File: src/rtl/ticket_pulse_rx_pkg.sv
// -----------------------------------------------------------------------------
// ticket_pulse_rx_pkg
//
// Shared definitions for the ticket pulse receiver: FSM state encoding, the
// field widths of a report, the default inter-ticket gap, and two small helpers
// that decode a vector of simultaneous edge strobes.
// -----------------------------------------------------------------------------
package ticket_pulse_rx_pkg;

    // One pulse line per ticket type.
    localparam int NUM_LINES = 4;

    // Report field widths.
    localparam int TYPE_W  = 2;
    localparam int COUNT_W = 3;
    localparam int TOTAL_W = 8;

    // Gap timer width; wide enough for the largest legal GAP_CYCLES (255).
    localparam int TIMER_W = 8;

    // Idle clocks after the last locked-line edge that close a transaction.
    localparam int GAP_CYCLES_DEF = 16;

    // Count saturates here instead of wrapping.
    localparam logic [COUNT_W-1:0] COUNT_MAX = '1;

    typedef logic [NUM_LINES-1:0] lines_t;
    typedef logic [TYPE_W-1:0]    type_t;
    typedef logic [COUNT_W-1:0]   count_t;
    typedef logic [TOTAL_W-1:0]   total_t;
    typedef logic [TIMER_W-1:0]   timer_t;

    // Receiver FSM: waiting for a first edge, accumulating edges on the locked
    // line, and holding a finished report until the consumer takes it.
    typedef enum logic [1:0] {
        ST_IDLE   = 2'd0,
        ST_COUNT  = 2'd1,
        ST_REPORT = 2'd2
    } state_e;

    // Index of the lowest set bit; returns 0 for an all-zero vector (callers
    // only use the result when at least one bit is set).
    function automatic type_t lowest_line(input lines_t lines);
        type_t idx;
        idx = '0;
        for (int i = NUM_LINES - 1; i >= 0; i--) begin
            if (lines[i]) begin
                idx = type_t'(i);
            end
        end
        return idx;
    endfunction

    // True when more than one line strobes in the same cycle. Clearing the
    // lowest set bit leaves something behind only if a second bit was set.
    function automatic logic multi_hot(input lines_t lines);
        return (lines & (lines - lines_t'(1))) != '0;
    endfunction

endpackage

File: src/rtl/ticket_pulse_rx_if.sv
// -----------------------------------------------------------------------------
// ticket_pulse_rx_if
//
// Report handshake between the ticket receiver (master) and its consumer
// (slave). A report is offered with tkt_valid and taken on the first clock
// edge where tkt_valid and tkt_rdy are both high.
//
//   tkt_valid  master->slave  report available
//   tkt_rdy    slave->master  consumer accepts the report
//   tkt_type   master->slave  ticket type of the report, 0..3
//   tkt_count  master->slave  tickets counted in the report, 0..7
//   tkt_err    master->slave  an edge was seen on a line other than the
//                             locked one during this transaction
// -----------------------------------------------------------------------------
interface ticket_pulse_rx_if;
    import ticket_pulse_rx_pkg::*;

    logic   tkt_valid;
    logic   tkt_rdy;
    type_t  tkt_type;
    count_t tkt_count;
    logic   tkt_err;

    modport master (
        output tkt_valid,
        output tkt_type,
        output tkt_count,
        output tkt_err,
        input  tkt_rdy
    );

    modport slave (
        input  tkt_valid,
        input  tkt_type,
        input  tkt_count,
        input  tkt_err,
        output tkt_rdy
    );

endinterface

File: src/rtl/pulse_sync_edge.sv
// -----------------------------------------------------------------------------
// pulse_sync_edge
//
// Brings one asynchronous pulse line into the clk domain and turns each rising
// edge into a single-cycle strobe. The strobe is registered, so it appears
// STAGES+1 clocks after the input rises.
//
// After reset the detector stays disarmed until the synchroniser has filled
// with real samples and the line has been seen low at least once, so a line
// that is already high when reset is released does not produce a strobe.
//
//   clk     in   system clock
//   rst_n   in   asynchronous active-low reset
//   line    in   raw pulse line, asynchronous to clk
//   strobe  out  one-cycle pulse per detected rising edge
// -----------------------------------------------------------------------------
module pulse_sync_edge #(
    parameter int STAGES = 2
) (
    input  logic clk,
    input  logic rst_n,
    input  logic line,
    output logic strobe
);

    logic [STAGES-1:0] sync_q;      // synchroniser chain, [0] samples the pin
    logic [STAGES-1:0] fill_q;      // ones shift in as the chain fills after reset
    logic              seen_low_q;  // previous synchronised sample was a real 0
    logic              sync_out;
    logic              filled;
    logic              rise;

    assign sync_out = sync_q[STAGES-1];
    assign filled   = fill_q[STAGES-1];
    assign rise     = filled & sync_out & seen_low_q;

    always_ff @(posedge clk or negedge rst_n) begin
        if (!rst_n) begin
            sync_q     <= '0;
            fill_q     <= '0;
            seen_low_q <= 1'b0;
            strobe     <= 1'b0;
        end else begin
            // NOTE: non-blocking assignments let every flop sample the previous
            // value of its neighbour; blocking here would collapse the chain
            // into a single stage.
            sync_q     <= {sync_q[STAGES-2:0], line};
            fill_q     <= {fill_q[STAGES-2:0], 1'b1};
            seen_low_q <= filled & ~sync_out;
            strobe     <= rise;
        end
    end

endmodule

File: src/rtl/ticket_pulse_rx.sv
// -----------------------------------------------------------------------------
// ticket_pulse_rx
//
// Counts ticket pulses from a four-line dispenser and reports them in batches.
// The first edge locks the ticket type; further edges on that line extend the
// transaction and bump the count (saturating at 7). Once the locked line has
// been quiet for GAP_CYCLES clocks the batch is offered on the report
// handshake and, when accepted, added into that type's running total.
//
// Edges on other lines during a transaction only flag tkt_err. Edges that
// arrive while a report is waiting are dropped and raise the sticky tkt_ovr.
//
//   clk          in   system clock, rising-edge
//   rst_n        in   asynchronous active-low reset
//   co_in[3:0]   in   ticket pulse lines, bit n is ticket type n
//   tkt          --   report handshake (master side, see ticket_pulse_rx_if)
//   tkt_ovr      out  sticky: edges were dropped while a report was pending
//   busy         out  a transaction is counting or waiting to be reported
//   total0..3    out  cumulative accepted tickets per type, modulo 256
// -----------------------------------------------------------------------------
module ticket_pulse_rx
    import ticket_pulse_rx_pkg::*;
#(
    parameter int GAP_CYCLES  = GAP_CYCLES_DEF,   // legal range 2..255
    parameter int SYNC_STAGES = 2                 // legal range 2..3
) (
    input  logic                     clk,
    input  logic                     rst_n,
    input  logic [NUM_LINES-1:0]     co_in,
    ticket_pulse_rx_if.master        tkt,
    output logic                     tkt_ovr,
    output logic                     busy,
    output logic [TOTAL_W-1:0]       total0,
    output logic [TOTAL_W-1:0]       total1,
    output logic [TOTAL_W-1:0]       total2,
    output logic [TOTAL_W-1:0]       total3
);

    localparam timer_t GAP_LOAD = timer_t'(GAP_CYCLES);

    // -------------------------------------------------------------------------
    // Per-line synchroniser and rising-edge detector
    // -------------------------------------------------------------------------
    lines_t strobe;

    for (genvar gi = 0; gi < NUM_LINES; gi++) begin : g_line
        pulse_sync_edge #(
            .STAGES (SYNC_STAGES)
        ) u_sync_edge (
            .clk    (clk),
            .rst_n  (rst_n),
            .line   (co_in[gi]),
            .strobe (strobe[gi])
        );
    end

    // -------------------------------------------------------------------------
    // Transaction state
    // -------------------------------------------------------------------------
    state_e state_q, state_d;
    type_t  type_q,  type_d;
    count_t count_q, count_d;
    timer_t timer_q, timer_d;
    logic   err_q,   err_d;
    logic   ovr_q,   ovr_d;
    total_t total_q [NUM_LINES];

    lines_t locked_mask;
    logic   locked_hit;
    logic   other_hit;
    logic   accept;

    assign locked_mask = lines_t'(1) << type_q;
    assign locked_hit  = (strobe & locked_mask) != '0;
    assign other_hit   = (strobe & ~locked_mask) != '0;

    // -------------------------------------------------------------------------
    // Next-state logic
    // -------------------------------------------------------------------------
    always_comb begin
        // NOTE: every variable is given its hold value before the case so that
        // paths which do not mention it keep the register, not a latch.
        state_d = state_q;
        type_d  = type_q;
        count_d = count_q;
        timer_d = timer_q;
        err_d   = err_q;
        ovr_d   = ovr_q;
        accept  = 1'b0;

        case (state_q)
            ST_IDLE: begin
                if (strobe != '0) begin
                    // Simultaneous first edges: lowest line wins, the rest
                    // are reported as an error on this transaction.
                    type_d  = lowest_line(strobe);
                    count_d = count_t'(1);
                    timer_d = GAP_LOAD;
                    err_d   = multi_hot(strobe);
                    state_d = ST_COUNT;
                end
            end

            ST_COUNT: begin
                if (other_hit) begin
                    err_d = 1'b1;
                end
                if (locked_hit) begin
                    // A locked-line edge takes priority over the timer running
                    // out in the same cycle, so no ticket is ever left behind.
                    count_d = (count_q == COUNT_MAX) ? count_q
                                                     : count_q + count_t'(1);
                    timer_d = GAP_LOAD;
                end else begin
                    timer_d = timer_q - timer_t'(1);
                    // Leave on the step that brings the timer to zero; this
                    // makes the first-edge-to-valid latency GAP_CYCLES+1.
                    if (timer_q <= timer_t'(1)) begin
                        state_d = ST_REPORT;
                    end
                end
            end

            ST_REPORT: begin
                // The report registers are frozen; any edge now is lost,
                // including one on the accepting edge itself.
                if (strobe != '0) begin
                    ovr_d = 1'b1;
                end
                if (tkt.tkt_rdy) begin
                    accept  = 1'b1;
                    err_d   = 1'b0;
                    state_d = ST_IDLE;
                end
            end

            default: begin
                state_d = ST_IDLE;
            end
        endcase
    end

    // -------------------------------------------------------------------------
    // State registers
    // -------------------------------------------------------------------------
    always_ff @(posedge clk or negedge rst_n) begin
        if (!rst_n) begin
            state_q <= ST_IDLE;
            type_q  <= '0;
            count_q <= '0;
            timer_q <= '0;
            err_q   <= 1'b0;
            ovr_q   <= 1'b0;
        end else begin
            state_q <= state_d;
            type_q  <= type_d;
            count_q <= count_d;
            timer_q <= timer_d;
            err_q   <= err_d;
            ovr_q   <= ovr_d;
        end
    end

    // Running totals, one accumulator per ticket type.
    always_ff @(posedge clk or negedge rst_n) begin
        if (!rst_n) begin
            // NOTE: the totals are plain flops, not a RAM, so they can and must
            // clear with everything else; a reset mid-transaction therefore
            // leaves no partial batch behind.
            for (int i = 0; i < NUM_LINES; i++) begin
                total_q[i] <= '0;
            end
        end else if (accept) begin
            total_q[type_q] <= total_q[type_q] + total_t'(count_q);
        end
    end

    // -------------------------------------------------------------------------
    // Outputs
    // -------------------------------------------------------------------------
    assign tkt.tkt_valid = (state_q == ST_REPORT);
    assign tkt.tkt_type  = type_q;
    assign tkt.tkt_count = count_q;
    assign tkt.tkt_err   = err_q;

    assign tkt_ovr = ovr_q;
    assign busy    = (state_q != ST_IDLE);

    assign total0 = total_q[0];
    assign total1 = total_q[1];
    assign total2 = total_q[2];
    assign total3 = total_q[3];

endmodule

File: src/flat_wrapper.sv
// flat-port wrapper written by rule: the top's interface ports become plain ports
module ticket_pulse_rx_flat import ticket_pulse_rx_pkg::*;
#(
    parameter int GAP_CYCLES  = GAP_CYCLES_DEF,                        
    parameter int SYNC_STAGES = 2                                    
)
  (clk, rst_n, co_in, tkt_ovr, busy, total0, total1, total2, total3, tkt_tkt_valid, tkt_tkt_type, tkt_tkt_count, tkt_tkt_err, tkt_tkt_rdy);
  ticket_pulse_rx_if tkt_i ();
  input  logic clk;
  input  logic rst_n;
  input  logic [NUM_LINES-1:0] co_in;
  output logic tkt_ovr;
  output logic busy;
  output logic [TOTAL_W-1:0] total0;
  output logic [TOTAL_W-1:0] total1;
  output logic [TOTAL_W-1:0] total2;
  output logic [TOTAL_W-1:0] total3;
  output wire logic [$bits(tkt_i.tkt_valid)-1:0] tkt_tkt_valid;
  output wire logic [$bits(tkt_i.tkt_type)-1:0] tkt_tkt_type;
  output wire logic [$bits(tkt_i.tkt_count)-1:0] tkt_tkt_count;
  output wire logic [$bits(tkt_i.tkt_err)-1:0] tkt_tkt_err;
  input wire logic [$bits(tkt_i.tkt_rdy)-1:0] tkt_tkt_rdy;
  assign tkt_tkt_valid = tkt_i.tkt_valid;
  assign tkt_tkt_type = tkt_i.tkt_type;
  assign tkt_tkt_count = tkt_i.tkt_count;
  assign tkt_tkt_err = tkt_i.tkt_err;
  assign tkt_i.tkt_rdy = tkt_tkt_rdy;
  ticket_pulse_rx #(.GAP_CYCLES(GAP_CYCLES), .SYNC_STAGES(SYNC_STAGES)) u_core (.clk(clk), .rst_n(rst_n), .co_in(co_in), .tkt(tkt_i), .tkt_ovr(tkt_ovr), .busy(busy), .total0(total0), .total1(total1), .total2(total2), .total3(total3));
endmodule
File: config.mk
export PLATFORM = asap7
export DESIGN_NAME = ticket_pulse_rx_flat
export DESIGN_NICKNAME = d
export VERILOG_FILES = /design/src/rtl/ticket_pulse_rx_pkg.sv /design/src/rtl/ticket_pulse_rx_if.sv /design/src/rtl/pulse_sync_edge.sv /design/src/rtl/ticket_pulse_rx.sv /design/src/flat_wrapper.sv
export SDC_FILE = /design/constraint.sdc
export NUM_CORES = 1
export LEC_CHECK = 0
export BUFFER_PORTS_ARGS = -buffer_cell BUFx2_ASAP7_75t_R
export CORE_ASPECT_RATIO = 1.75
export CORE_MARGIN = 1
export CORE_UTILIZATION = 51
export CORNER = BC
export DETAILED_ROUTE_END_ITERATION = 10
export PLACE_DENSITY_LB_ADDON = 0.2
export SYNTH_ARGS = -nofsm -noshare
export SYNTH_HDL_FRONTEND = slang
export SYNTH_HIERARCHICAL = 1
export SYNTH_MINIMUM_KEEP_SIZE = 0
export SYNTH_SLANG_ARGS = --single-unit
export TNS_END_PERCENT = 10
File: constraint.sdc
# times in ps, capacitances in fF
create_clock -name clk -period 350 [get_ports clk]
set_clock_uncertainty 15 [all_clocks]
set_input_delay 70 -clock clk [delete_from_list [all_inputs] [get_ports clk]]
set_output_delay 70 -clock clk [all_outputs]
set_load 1 [all_outputs]
[Word level (Yosys, flattened, before mapping)]
Cells that the tools add are included.
Storage, ports and cells
  bits in registers: 73
  bits in latches: 0
  RAM bits: 0
  ROM bits: 0
  input bits: 7
  output and inout bits: 41
  memories: 0
Operators by class
  add/sub/neg operators: 4
  multipliers: 0
  divide/modulo/power cells: 0
  order comparisons: 3
  equality and inequality tests: 10
  shifts and indexed selects: 1
  mux-type cells: 28
  bitwise operators: 21
  reduce and logical (&&, ||, !) cells: 15
Operators with widths (count)
  8-bit two-way mux: 5
  32-bit bitwise mux: 1
  8-bit binary-select mux with 2-bit select: 1
  8-bit demux with 2-bit select: 1
  2-bit two-way mux: 8
  8-bit one-hot mux with 2 select lines: 1
  4-bit nonzero test: 4
  1-bit AND: 12
  4-bit AND: 3
  4-bit AND reduction: 3
  2-bit by 1-bit inequality test with 1-bit output, second input constant: 5
  3-bit two-way mux: 3
  8-bit by 3-bit adder with 8-bit output: 1
  8-bit by 1-bit less-or-equal comparator with 1-bit output, second input constant: 1
  8-bit by 1-bit subtractor with 8-bit output, second input constant: 1
  2-bit one-hot mux with 3 select lines: 1
  3-bit one-hot mux with 2 select lines: 1
  2-bit AND reduction: 3
  1-bit two-way mux: 5
  2-bit inequality test, second input constant: 2
  1-bit inverter: 4
  4-bit inverter: 1
  2-bit nonzero test: 2
  1-bit by 2-bit left shift with 4-bit output, first input constant: 1
  other kinds (12): 12

[Depth between registers and ports, before layout]
Gate-level depths: netlist of run 1.
  depth in word-level cells: 6
  mapped depth: 11
  gate-level depth less buffers: 9

[Cells and area by module]
The synthesis of run 1 kept the hierarchy.
By module, submodules not included
  ticket_pulse_rx: instances 1, cells an instance 343, area an instance 47.020 µm²
  pulse_sync_edge: instances 4, cells an instance 14, area an instance 2.726 µm²

[Worst setup path after synthesis of run 1]
No wires, ideal clock.
  path kind: reg2reg
  start point: reg u_core.type_q[1], in the netlist u_core/tkt.tkt_type[1]
  end point: reg u_core.total_q, in the netlist u_core/total2[6]
  library setup time: 14.8 ps
  arrival time: 239.0 ps
  path slack: 81.2 ps
  cell stages (with the launch flop): 12
  cells stage by stage: DFFASRHQNx1 > BUFx6f > BUFx12f > NAND2x1 > OA211x2 > OA21x2 > INVx1 > FAx1 > OA22x2 > OA21x2 > XOR2x2 > AO21x1
On the way
  longest elaborated chain between the ends: 6
  elaborated cells on any way between the ends: 11
  those cells by class: 1 x add/sub; 2 x order compare; 6 x mux; 1 x bitwise; 1 x reduce/logical
RTL lines
  start: declaration: RTL line ticket_pulse_rx.sv:61  | type_t type_q, type_d;
  start signal: assignment: RTL line ticket_pulse_rx.sv:156  | type_q <= type_d;
  2-bit inverter with 3-bit output (implied by the code) (*): RTL line ticket_pulse_rx.sv:174  | total_q[type_q] <= total_q[type_q] + total_t'(count_q);
  8-bit binary-select mux with 2-bit select, or another cell as far along: RTL line ticket_pulse_rx.sv:174
  8-bit two-way mux (implied by the code) / 1-bit logical AND (equally long branches): RTL line ticket_pulse_rx.sv:174
  8-bit two-way mux (implied by the code): RTL line ticket_pulse_rx.sv:174
  8-bit by 3-bit adder with 8-bit output / 8-bit demux with 2-bit select (equally long branches): RTL line ticket_pulse_rx.sv:174
  32-bit bitwise mux (*): RTL line ticket_pulse_rx.sv:174
  end signal: indexed assignment: RTL line ticket_pulse_rx.sv:174
  end: declaration: RTL line ticket_pulse_rx.sv:66  | total_t total_q [NUM_LINES];
Every way passes the cells marked *; elsewhere a longest branch is shown, timed or not. The select of a mux whose other input is x is not followed.
A chain may end at the register's enable or synchronous reset.

[Final worst setup path of run 1]
  start point: reg u_core.type_q[1], in the netlist u_core/tkt.tkt_type[1]
  end point: reg u_core.total_q, in the netlist u_core/total3[7]
The elaborated chain is that of the path after synthesis.

==> results of run 1 <==
## final cells by class
type                       count  area, um^2
timing repair buffer          54        4.01
sequential                    73        27.7
inverter                      71        3.19
multi-input combinational    233        25.3
clock inverter                 7        1.37
tap                          102        2.97
clock buffer                   9       0.919
fill                         623        41.2
tie                           77        3.37
## power groups by stage
stage | combinational, mW | sequential (mW) | clock (mW)
5_1_grt | 0.861 | 0.450 | 0.224
6_report | 0.827 | 0.445 | 0.213
3_3_place_gp | 0.816 | 0.452 | 0
4_1_cts | 0.826 | 0.445 | 0.215
3_5_place_dp | 0.823 | 0.453 | 0
2_1_floorplan | 0.730 | 0.427 | 0
## routing by layer
| layer | global-route usage, % | routed length, um |
|---|---|---|
| M5 | 3.11 | 41 |
| M7 | 0 | 0 |
| M3 | 20.1 | 628 |
| M6 | 0 | 0 |
| M4 | 2.47 | 77 |
| M2 | 15.6 | 340 |
## synthesized netlist by cell type (all sizes together), types with 2 or more instances
| master | instances | area share (%) |
|---|---|---|
| OR4 | 5 | 0.91 |
| AND5 | 3 | 0.60 |
| AND4 | 2 | 0.35 |
| XNOR2 | 7 | 1.9 |
| OR3 | 17 | 2.6 |
| MAJ | 2 | 0.45 |
| OA21 | 15 | 2.6 |
| TIEHI | 5 | 0.38 |
| AND3 | 11 | 1.7 |
| AO31 | 10 | 4.0 |
| NAND2 | 23 | 3.5 |
| NOR2 | 24 | 3.6 |
| AO21 | 24 | 3.6 |
| INV | 71 | 5.5 |
| XOR2 | 2 | 0.55 |
| DFFASRHQN | 73 | 48 |
| AND2 | 26 | 3.9 |
| BUF | 17 | 2.7 |
| AO32 | 2 | 0.40 |
| OR2 | 19 | 2.9 |
| OA31 | 5 | 1.9 |
| AOI21 | 4 | 0.81 |
| OA211 | 21 | 4.2 |
| OAI21 | 2 | 0.40 |
| OA22 | 2 | 0.50 |
## state kept, by name (all words and copies together), names as in the netlist
register and count:
u_core/tkt.tkt_err 1, u_core/total0 8, u_core/total1 8, u_core/g_line.u_sync_edge/seen_low_q 4, u_core/g_line.u_sync_edge/fill_q 8, u_core/timer_q 8, u_core/tkt.tkt_type 2, u_core/g_line.u_sync_edge/sync_q 8
u_core/total3 8, u_core/tkt.tkt_count 3, u_core/state_q 2, u_core/tkt_ovr 1, u_core/total2 8, u_core/g_line.u_sync_edge/strobe 4
## worst max path at each step
stage	start	to	slack, ps
after floorplan	u_core/tkt.tkt_type[1]	u_core/total2[6]	81
after global placement	u_core/tkt.tkt_type[1]	u_core/total3[7]	55
after detailed placement	u_core/tkt.tkt_type[1]	u_core/total3[7]	52
after CTS	u_core/tkt.tkt_type[1]	u_core/total3[7]	49
after global routing	u_core/tkt.tkt_type[1]	u_core/total3[7]	36
final	u_core/tkt.tkt_type[1]	u_core/total3[7]	45
## cell families after synthesis
kind of cell	after synthesis	share of synthesized area, %
AOI/OAI and AO/OA	91	20.4
DFF	73	47.8
buffers and inverters	88	8.18
other	5	0.378
and+or+nand+nor	130	20.0
adders and majority gates	3	0.805
xor gates and xnor gates	9	2.49
## metrics by stage
stage	util, %	hold slack, ps
floorplan	-	15.8
global placement	60.3	16.1
detailed placement	60.3	16.7
CTS	62.4	2.12
global route	62.5	1.20
finish	62.5	4.26
==> qor.csv, run 1 <==
metric;value;unit
outcome;finished clean;
Tot GR Track Use;8.56;%
Worst-Margin Slew;204;ps
Placed Area;66.4;um^2
core area;110;um^2
via count;3902;
# placed instances;608;
Initial Util;52.6;%
Post-CTS Resized;0;
postcts setup bufs;0;
syn_area_per_cell;0.145;um^2
Worst EP required;371;ps
hold_buf cts;0;
commonest non-fill, non-tap cell in the layout;TIEHIx1;
worst hold start;co_in[1];
Crit-path slowest cell;DFFASRHQNx1;
Psw;0.642;mW
synthesized flop and latch total;73;
PnR worst setup slack;44.5;ps
Worst Path Max Fanout;27;
crit share post-route;87.3;%
Wirelength per Cell;1.74;um
WL final;1090;um
vias in the first global route;3750;
Die H;16.1;um
clock tree sinks;73;
Congestion Overflow GR;0;
CP startpoint kind;flop;
die area;162;um^2
pwr dens;21600;nW/um^2
P_int;0.843;mW
P_leak;35.0;nW
later-pin clock latency in the skew report;48;ps
Clock Tree Buf Depth;2;
number of max-cap violations;0;
Yosys warnings;37;
vias per inst;6.23;
Overall Power;1.49;mW
kind of end point of the critical path;flop;
buffers plus inverters on the worst setup path;2;
IO Count;48;
post-synthesis cell type count;37;
CP top delay family;compound AO/OA/AOI/OAI gates;
TritonCTS clock tree;built;
DRT iter0 DRCs;59;
CTS buffer count;9;
# nets final;527;
leading cell types in the layout, fill and taps excluded;77 x TIEHIx1, 73 x DFFASRHQNx1, 65 x INVx1, 49 x BUFx2, 26 x AND2x2;
Sequential Power Share;30.0;%
Comb power frac;55.7;%
drc violations;0;
CP Depth;7;
Pre-antenna DRT Iters;4;
ANT nets after route;0;
Port Buf Inserts;47;
CP arrival;327;ps
worst hold path class;input port to flop;
Peak Freq;3270;MHz
Setup Viol. Count Final;0;
final instance area;68.8;um^2
slowest stage delay, CP;78;ps
Area Overhead vs Synth;18.8;%
synthesized instance count;399;
setup TNS;0;ps
DP Worst Slack;52.5;ps
Max-slew headroom;36.4;%
Primary FF master, synth;DFFASRHQNx1;
Switching Share;43.3;%
Final Hold Fails;0;
largest net degree at the start of global routing;74;
Clock Pin Slew Worst Setup and Hold Paths;20;ps
final estimated routing congestion in global placement;0.589;
Chip Width;10.1;um
fin crit period;305;ps
Worst Hold Depth;1;
# rows;51;
CP Cell Sequence;BUFx3, INVx2, NAND2x1, AO32x1, AOI211x1, OA31x2, OA31x2;
Reg2Reg Launch Point;u_core/tkt.tkt_type[1];
layout cell share with drive strength beyond 1;36.1;%
first-pass GRT wire length;1760;um
cell mode on critical path;OA31x2;
RSZ-0062 raised after global routing;no;
fraction of registers with async set/reset;100;%
CTS Root Cell;BUFx4;
setup slack, reg-to-reg;45;ps
worst hold endpoint;u_core/g_line[1].u_sync_edge/sync_q[0];
DP HPWL;816;um
H-tree depth;3;
ANT cells;0;
clock share of power;14.3;%
mapped cell area;57.9;um^2
reg2reg end;u_core/total3[7];
Seq/Total Area, Yosys;47.8;%
worst vdd ir;5.58;mV
Setup CP Type;flop to flop;
fin cells;626;
R2R depth;7;
max-slew violation count;0;
Power figures use the tool's default switching activity.
==> inputs of run 2 (changes only) <==
--- a/config.mk
+++ b/config.mk
@@ -12,6 +12,7 @@
 export CORNER = BC
 export DETAILED_ROUTE_END_ITERATION = 10
 export PLACE_DENSITY_LB_ADDON = 0.2
+export RECOVER_POWER = 100
 export SYNTH_ARGS = -nofsm -noshare
 export SYNTH_HDL_FRONTEND = slang
 export SYNTH_HIERARCHICAL = 1
==> run 2 against run 1 <==
Effect of this change: core utilization down 0.079 points; worst hold slack about the same; critical endpoint unchanged; highest routed layer unchanged; design area down 0.13%; clock power about the same; global-route usage unchanged; critical path depth unchanged; first-iteration DRC count down 1.7%; worst setup slack worse by 14 ps; fmax down 4.3%.
==> qor.csv, run 2 (synthesized netlist as in run 1, its figures left out) <==
metric;value;unit;change
final estimated routing congestion in global placement;0.589;;unchanged
via count;3898;;-0.10%
fin crit period;319;ps;+13.6 ps
IO Count;48;;unchanged
kind of end point of the critical path;flop;;
Die H;16.1;um;unchanged
commonest non-fill, non-tap cell in the layout;TIEHIx1;;
later-pin clock latency in the skew report;48;ps;about the same
Setup Viol. Count Final;0;;unchanged
Congestion Overflow GR;0;;unchanged
RSZ-0062 raised after global routing;no;;
first-pass GRT wire length;1760;um;unchanged
outcome;finished clean;;
Port Buf Inserts;47;;unchanged
M4 wire length;81;um;+5.2%
max-slew violation count;0;;unchanged
Final Hold Fails;0;;unchanged
Clock Pin Slew Worst Setup and Hold Paths;20;ps;about the same
M2 Wirelength;336;um;-1.2%
setup TNS;0;ps;unchanged
Chip Width;10.1;um;unchanged
CTS buffer count;9;;unchanged
DP Worst Slack;52.5;ps;unchanged
ANT nets after route;0;;unchanged
vias in the first global route;3750;;unchanged
PnR worst setup slack;31.0;ps;-13.6 ps
# rows;51;;unchanged
vias per inst;6.23;;-0.10%
Worst Path Max Fanout;27;;unchanged
core area;110;um^2;unchanged
number of max-cap violations;0;;unchanged
clock tree sinks;73;;unchanged
Max-slew headroom;17.4;%;-19 points
CP startpoint kind;flop;;
Initial Util;52.6;%;unchanged
Clock Tree Buf Depth;2;;unchanged
P_leak;34.8;nW;-0.45%
wire length on M3;627;um;-0.16%
leading cell types in the layout, fill and taps excluded;77 x TIEHIx1, 73 x DFFASRHQNx1, 66 x INVx1, 53 x BUFx2, 26 x AND2x2;;
Tot GR Track Use;8.56;%;unchanged
CP arrival;340;ps;+14 ps
Worst EP required;371;ps;about the same
H-tree depth;3;;unchanged
crit share post-route;91.2;%;+3.9 points
TritonCTS clock tree;built;;
layout cell share with drive strength beyond 1;35.7;%;-0.38 points
fin cells;626;;unchanged
WL final;1090;um;unchanged
Wirelength per Cell;1.74;um;unchanged
Worst-Margin Slew;264;ps;+60.7 ps
Placed Area;66.4;um^2;unchanged
CTS Root Cell;BUFx4;;
# nets final;527;;unchanged
Core Util, Final;62.4;%;-0.079 points
Post-CTS Resized;0;;unchanged
DP HPWL;816;um;unchanged
Peak Freq;3130;MHz;-4.3%
Pre-antenna DRT Iters;4;;unchanged
drc violations;0;;unchanged
die area;162;um^2;unchanged
final instance area;68.7;um^2;-0.13%
Overall Power;1.48;mW;-0.23%
# placed instances;608;;unchanged
worst hold path class;input port to flop;;
worst vdd ir;5.40;mV;-3.3%
Area Overhead vs Synth;18.6;%;
setup slack, reg-to-reg;31;ps;-14 ps
pwr dens;21600;nW/um^2;-0.10%
hold slack;4.26;ps;-0.000300 ps
DRT iter0 DRCs;58;;-1.7%
largest net degree at the start of global routing;74;;unchanged
ANT cells;0;;unchanged
Setup CP Type;flop to flop;;
==> run 2: cell types whose count changed in the layout (fill, tap and decap cells not counted) <==
cell   change
BUFx2      +4
BUFx3      -4
INVx1      +1
INVx2      -1
OR4x1      +1
OR4x2      -1
==> run 2: per-layer routing <==
| layer | share of wire, % | GRT usage, % |
|---|---|---|
| M2 | 31 | 15.6 |
| M3 | 58 | 20.1 |
| M4 | 7.4 | 2.47 |
| M5 | 4.0 | 3.11 |
| M6 | 0 | 0 |
| M7 | 0 | 0 |
==> run 2: layout make-up <==
class / count / area [um^2]
clock buffer: 9 / 0.919
clock inverter: 7 / 1.37
fill: 628 / 41.3
inverter: 71 / 3.18
multi-input combinational: 233 / 25.3
sequential: 73 / 27.7
tap: 102 / 2.97
tie: 77 / 3.37
timing repair buffer: 54 / 3.95
==> run 2: timing repair <==
action | in CTS | in global routing
setup buffers | 0 | 0
hold endpoints to repair | 0 | 2
hold buffers | 0 | 2
==> run 2: power by group <==
group	internal [mW]	switching (mW)
Sequential	0.365	0.0793
Clock	0.0788	0.134
Combinational	0.396	0.428
Total	0.840	0.641
==> run 2: worst paths after layout <==
path,from,to,cells past startpoint
worst max-delay path,u_core/tkt.tkt_type[1],u_core/total3[7],7
worst min-delay path,co_in[1],u_core/g_line[1].u_sync_edge/sync_q[0],1
worst max register to register,u_core/tkt.tkt_type[1],u_core/total3[7],7
worst min register to register,u_core/g_line[0].u_sync_edge/sync_q[0],u_core/g_line[0].u_sync_edge/sync_q[1],1
max in group asynchronous,rst_n,u_core/total3[6],2
min in group asynchronous,rst_n,u_core/total3[0],2
==> run 2: worst max-delay path, cell delays in order, from the launching register on <==
cell and delay [ps]:
DFFASRHQNx1 78, BUFx2 54, INVx2 26, NAND2x1 9, AO32x1 27, AOI211x1 30, OA31x2 38, OA31x2 24
==> inputs of run 3 (changes only) <==
--- a/config.mk
+++ b/config.mk
@@ -5,6 +5,7 @@
 export SDC_FILE = /design/constraint.sdc
 export NUM_CORES = 1
 export LEC_CHECK = 0
+export ABC_AREA = 1
 export BUFFER_PORTS_ARGS = -buffer_cell BUFx2_ASAP7_75t_R
 export CORE_ASPECT_RATIO = 1.75
 export CORE_MARGIN = 1
==> run 3 against run 2 <==
Effect of this change: final cell count rose by 0.48%; worst setup slack improved by 18 ps; synthesized cell count rose by 0.25%; worst hold slack improved by 0.89 ps; synthesized area rose by 0.30%; sequential power rose by 4%.
==> qor.csv, run 3 <==
metric;value;unit;change
Synth top area share;47.6;%;-0.14 points
Psw;0.717;mW;+12%
Chip Width;10.1;um;+0.12%
syn_area_per_cell;0.145;um^2;about the same
Tot GR Track Use;8.25;%;-0.31 points
largest net degree at the start of global routing;46;;-38%
DRT iter0 DRCs;49;;-16%
vias in the first global route;3517;;-6.2%
fin crit period;301;ps;-18.0 ps
outcome;finished clean;;
WL final;1020;um;-5.9%
vias per inst;5.77;;-7.4%
Crit-path slowest cell;DFFASRHQNx1;;
IO Count;48;;unchanged
Clock Tree Buf Depth;2;;unchanged
Setup Viol. Count Final;0;;unchanged
P_leak;30.9;nW;-11%
Die H;16.1;um;+0.13%
synthesized instance count;400;;+0.25%
Primary FF master, synth;DFFASRHQNx1;;
P_int;0.822;mW;-2.2%
Worst EP required;367;ps;-4 ps
Clock Pin Slew Worst Setup and Hold Paths;18;ps;-3 ps
worst hold path class;input port to flop;;
pwr dens;22600;nW/um^2;+5.0%
Sequential Power Share;29.9;%;about the same
Worst-Margin Slew;147;ps;-117 ps
max-slew violation count;0;;unchanged
slowest stage delay, CP;89;ps;+11 ps
largest cells by area after synthesis;DFFASRHQNx1 48%, NOR2x1 6.3%, AOI21x1 6.0%;;
clock share of power;15.9;%;+1.5 points
# rows;51;;unchanged
via count;3627;;-7.0%
clock tree sinks;73;;unchanged
top-count cell post-synth;DFFASRHQNx1;;
Setup CP Type;flop to flop;;
CP Cell Sequence;NOR2x1, AOI22x1, NAND2x2, NAND2x1, NOR2x2, AOI21x1, OAI21x1, OAI21x1;;
setup TNS;0;ps;unchanged
Worst Path Max Fanout;9;;-67%
leading cell types in the layout, fill and taps excluded;77 x INVx1, 77 x TIEHIx1, 73 x DFFASRHQNx1, 49 x BUFx2, 46 x NOR2x1;;
Final Hold Fails;0;;unchanged
fin cells;629;;+0.48%
Synth top cells by count;73 x DFFASRHQNx1, 71 x INVx1, 42 x NOR2x1;;
Area Overhead vs Synth;16.9;%;
Synth area leader;DFFASRHQNx1;;
ANT cells;0;;unchanged
ANT nets after route;0;;unchanged
DP HPWL;802;um;-1.8%
Peak Freq;3320;MHz;+6.0%
postcts setup bufs;0;;unchanged
Post-CTS Resized;0;;unchanged
CP startpoint kind;flop;;
core area;110;um^2;unchanged
Switching Share;46.6;%;+3.3 points
# nets final;530;;+0.57%
CTS buffer count;9;;unchanged
Initial Util;52.8;%;+0.16 points
hold_buf cts;0;;unchanged
crit share post-route;86.0;%;-5.1 points
kind of end point of the critical path;flop;;
drc violations;0;;unchanged
first-pass GRT wire length;1690;um;-4.1%
Max-slew headroom;54.0;%;+37 points
mapped cell area;58.1;um^2;+0.30%
# placed instances;613;;+0.82%
CTS Root Cell;BUFx4;;
post-synthesis cell type count;32;;-14%
Seq/Total Area, Yosys;47.6;%;-0.14 points
Yosys warnings;37;;unchanged
worst vdd ir;4.70;mV;-13%
Wirelength per Cell;1.63;um;-6.3%
later-pin clock latency in the skew report;47;ps;about the same
synthesized flop and latch total;73;;unchanged
Comb power frac;54.1;%;-1.5 points
RSZ-0062 raised after global routing;no;;
Congestion Overflow GR;0;;unchanged
die area;162;um^2;+0.25%
cell mode on critical path;OAI21x1;;
final estimated routing congestion in global placement;0.564;;-4.2%
H-tree depth;3;;unchanged
CP arrival;318;ps;-22 ps
Pre-antenna DRT Iters;3;;-1
layout cell share with drive strength beyond 1;21.3;%;-14 points
fraction of registers with async set/reset;100;%;unchanged
hold slack;5.15;ps;+0.890 ps
TritonCTS clock tree;built;;
Port Buf Inserts;47;;unchanged
number of max-cap violations;0;;unchanged
==> run 3: cell count changes in the layout (fill, tap and decap cells not counted), moves of 11 or more <==
cell	change
OAI21x1	+26
OR2x2	-19
NAND2x1	+13
OR3x1	-16
OA211x2	-20
NOR2x1	+22
INVx1	+11
AND2x2	-20
AOI21x1	+26
==> run 3: worst max-delay path, delay by kind of cell, from the launching register on <==
kind	cells	cell delay, ps
DFF	1	89
and+or+nand+nor	4	103
AOI/OAI and AO/OA	4	73
==> run 3: path summary, 6_finish.rpt <==
check                                                    endpoint  cells after the start  slack [ps]                                    from
min                        u_core/g_line[0].u_sync_edge/sync_q[0]                      1           5                                co_in[0]
min in group asynchronous                       u_core/timer_q[2]                      1          32                                   rst_n
max in group asynchronous                        u_core/total1[4]                      2         186                                   rst_n
max reg2reg                                      u_core/total3[6]                      8          49                  u_core/tkt.tkt_type[1]
max                                              u_core/total3[6]                      8          49                  u_core/tkt.tkt_type[1]
min reg2reg                u_core/g_line[3].u_sync_edge/fill_q[1]                      1          16  u_core/g_line[3].u_sync_edge/fill_q[0]
==> run 3: area by class of cell <==
cell class                      instances  area (um^2)
Clock inverter                          4        0.365
Timing Repair Buffer                   51         3.75
Tie cell                               77         3.37
Tap cell                              102         2.97
Sequential cell                        73         27.7
Clock buffer                           12         1.62
Multi-Input combinational cell        227         24.2
Inverter                               83         3.98
Fill cell                             621         42.1
==> run 3: routing by layer <==
layer | GRT usage (%) | routed length [um] | vias up
M1 | - | - | 1406
M2 | 15.5 | 324 | 2031
M3 | 19.0 | 599 | 156
M4 | 2.24 | 66 | 34
M5 | 3.09 | 34 | 0
M6 | 0 | 0 | 0
M7 | 0 | 0 | -
==> run 3: cells by family (layout without fill, tap and decap cells) <==
kind of cell / count (synthesis) / after routing / share of synthesized area, %
buffers and inverters: 95 / 150 / 9.51
DFF: 73 / 73 / 47.6
xor gates and xnor gates: 4 / 4 / 1.10
and+or+nand+nor: 119 / 119 / 20.9
adders and majority gates: 2 / 2 / 0.577
AOI/OAI and AO/OA: 102 / 102 / 19.9
other: 5 / 77 / 0.376
==> run 3: stage by stage <==
step / utilization [%] / worst slack (ps) / instance area (um^2) / power, mW
global placement: 60.5 / 73.1 / 66.6 / 1.32
detailed placement: 60.5 / 70.3 / 66.6 / 1.33
CTS: 62.3 / 67.0 / 68.6 / 1.57
global route: 61.7 / 39.2 / 67.9 / 1.60
floorplan: - / 108 / 61.3 / 1.19
finish: 61.7 / 49.0 / 67.9 / 1.54
==> run 3: power groups by stage <==
stage	Combinational (mW)	Clock (mW)	Sequential, mW
after floorplan	0.741	0	0.449
after global placement	0.855	0	0.469
after detailed placement	0.861	0	0.470
after CTS	0.863	0.248	0.463
after global routing	0.875	0.257	0.466
final	0.833	0.245	0.461
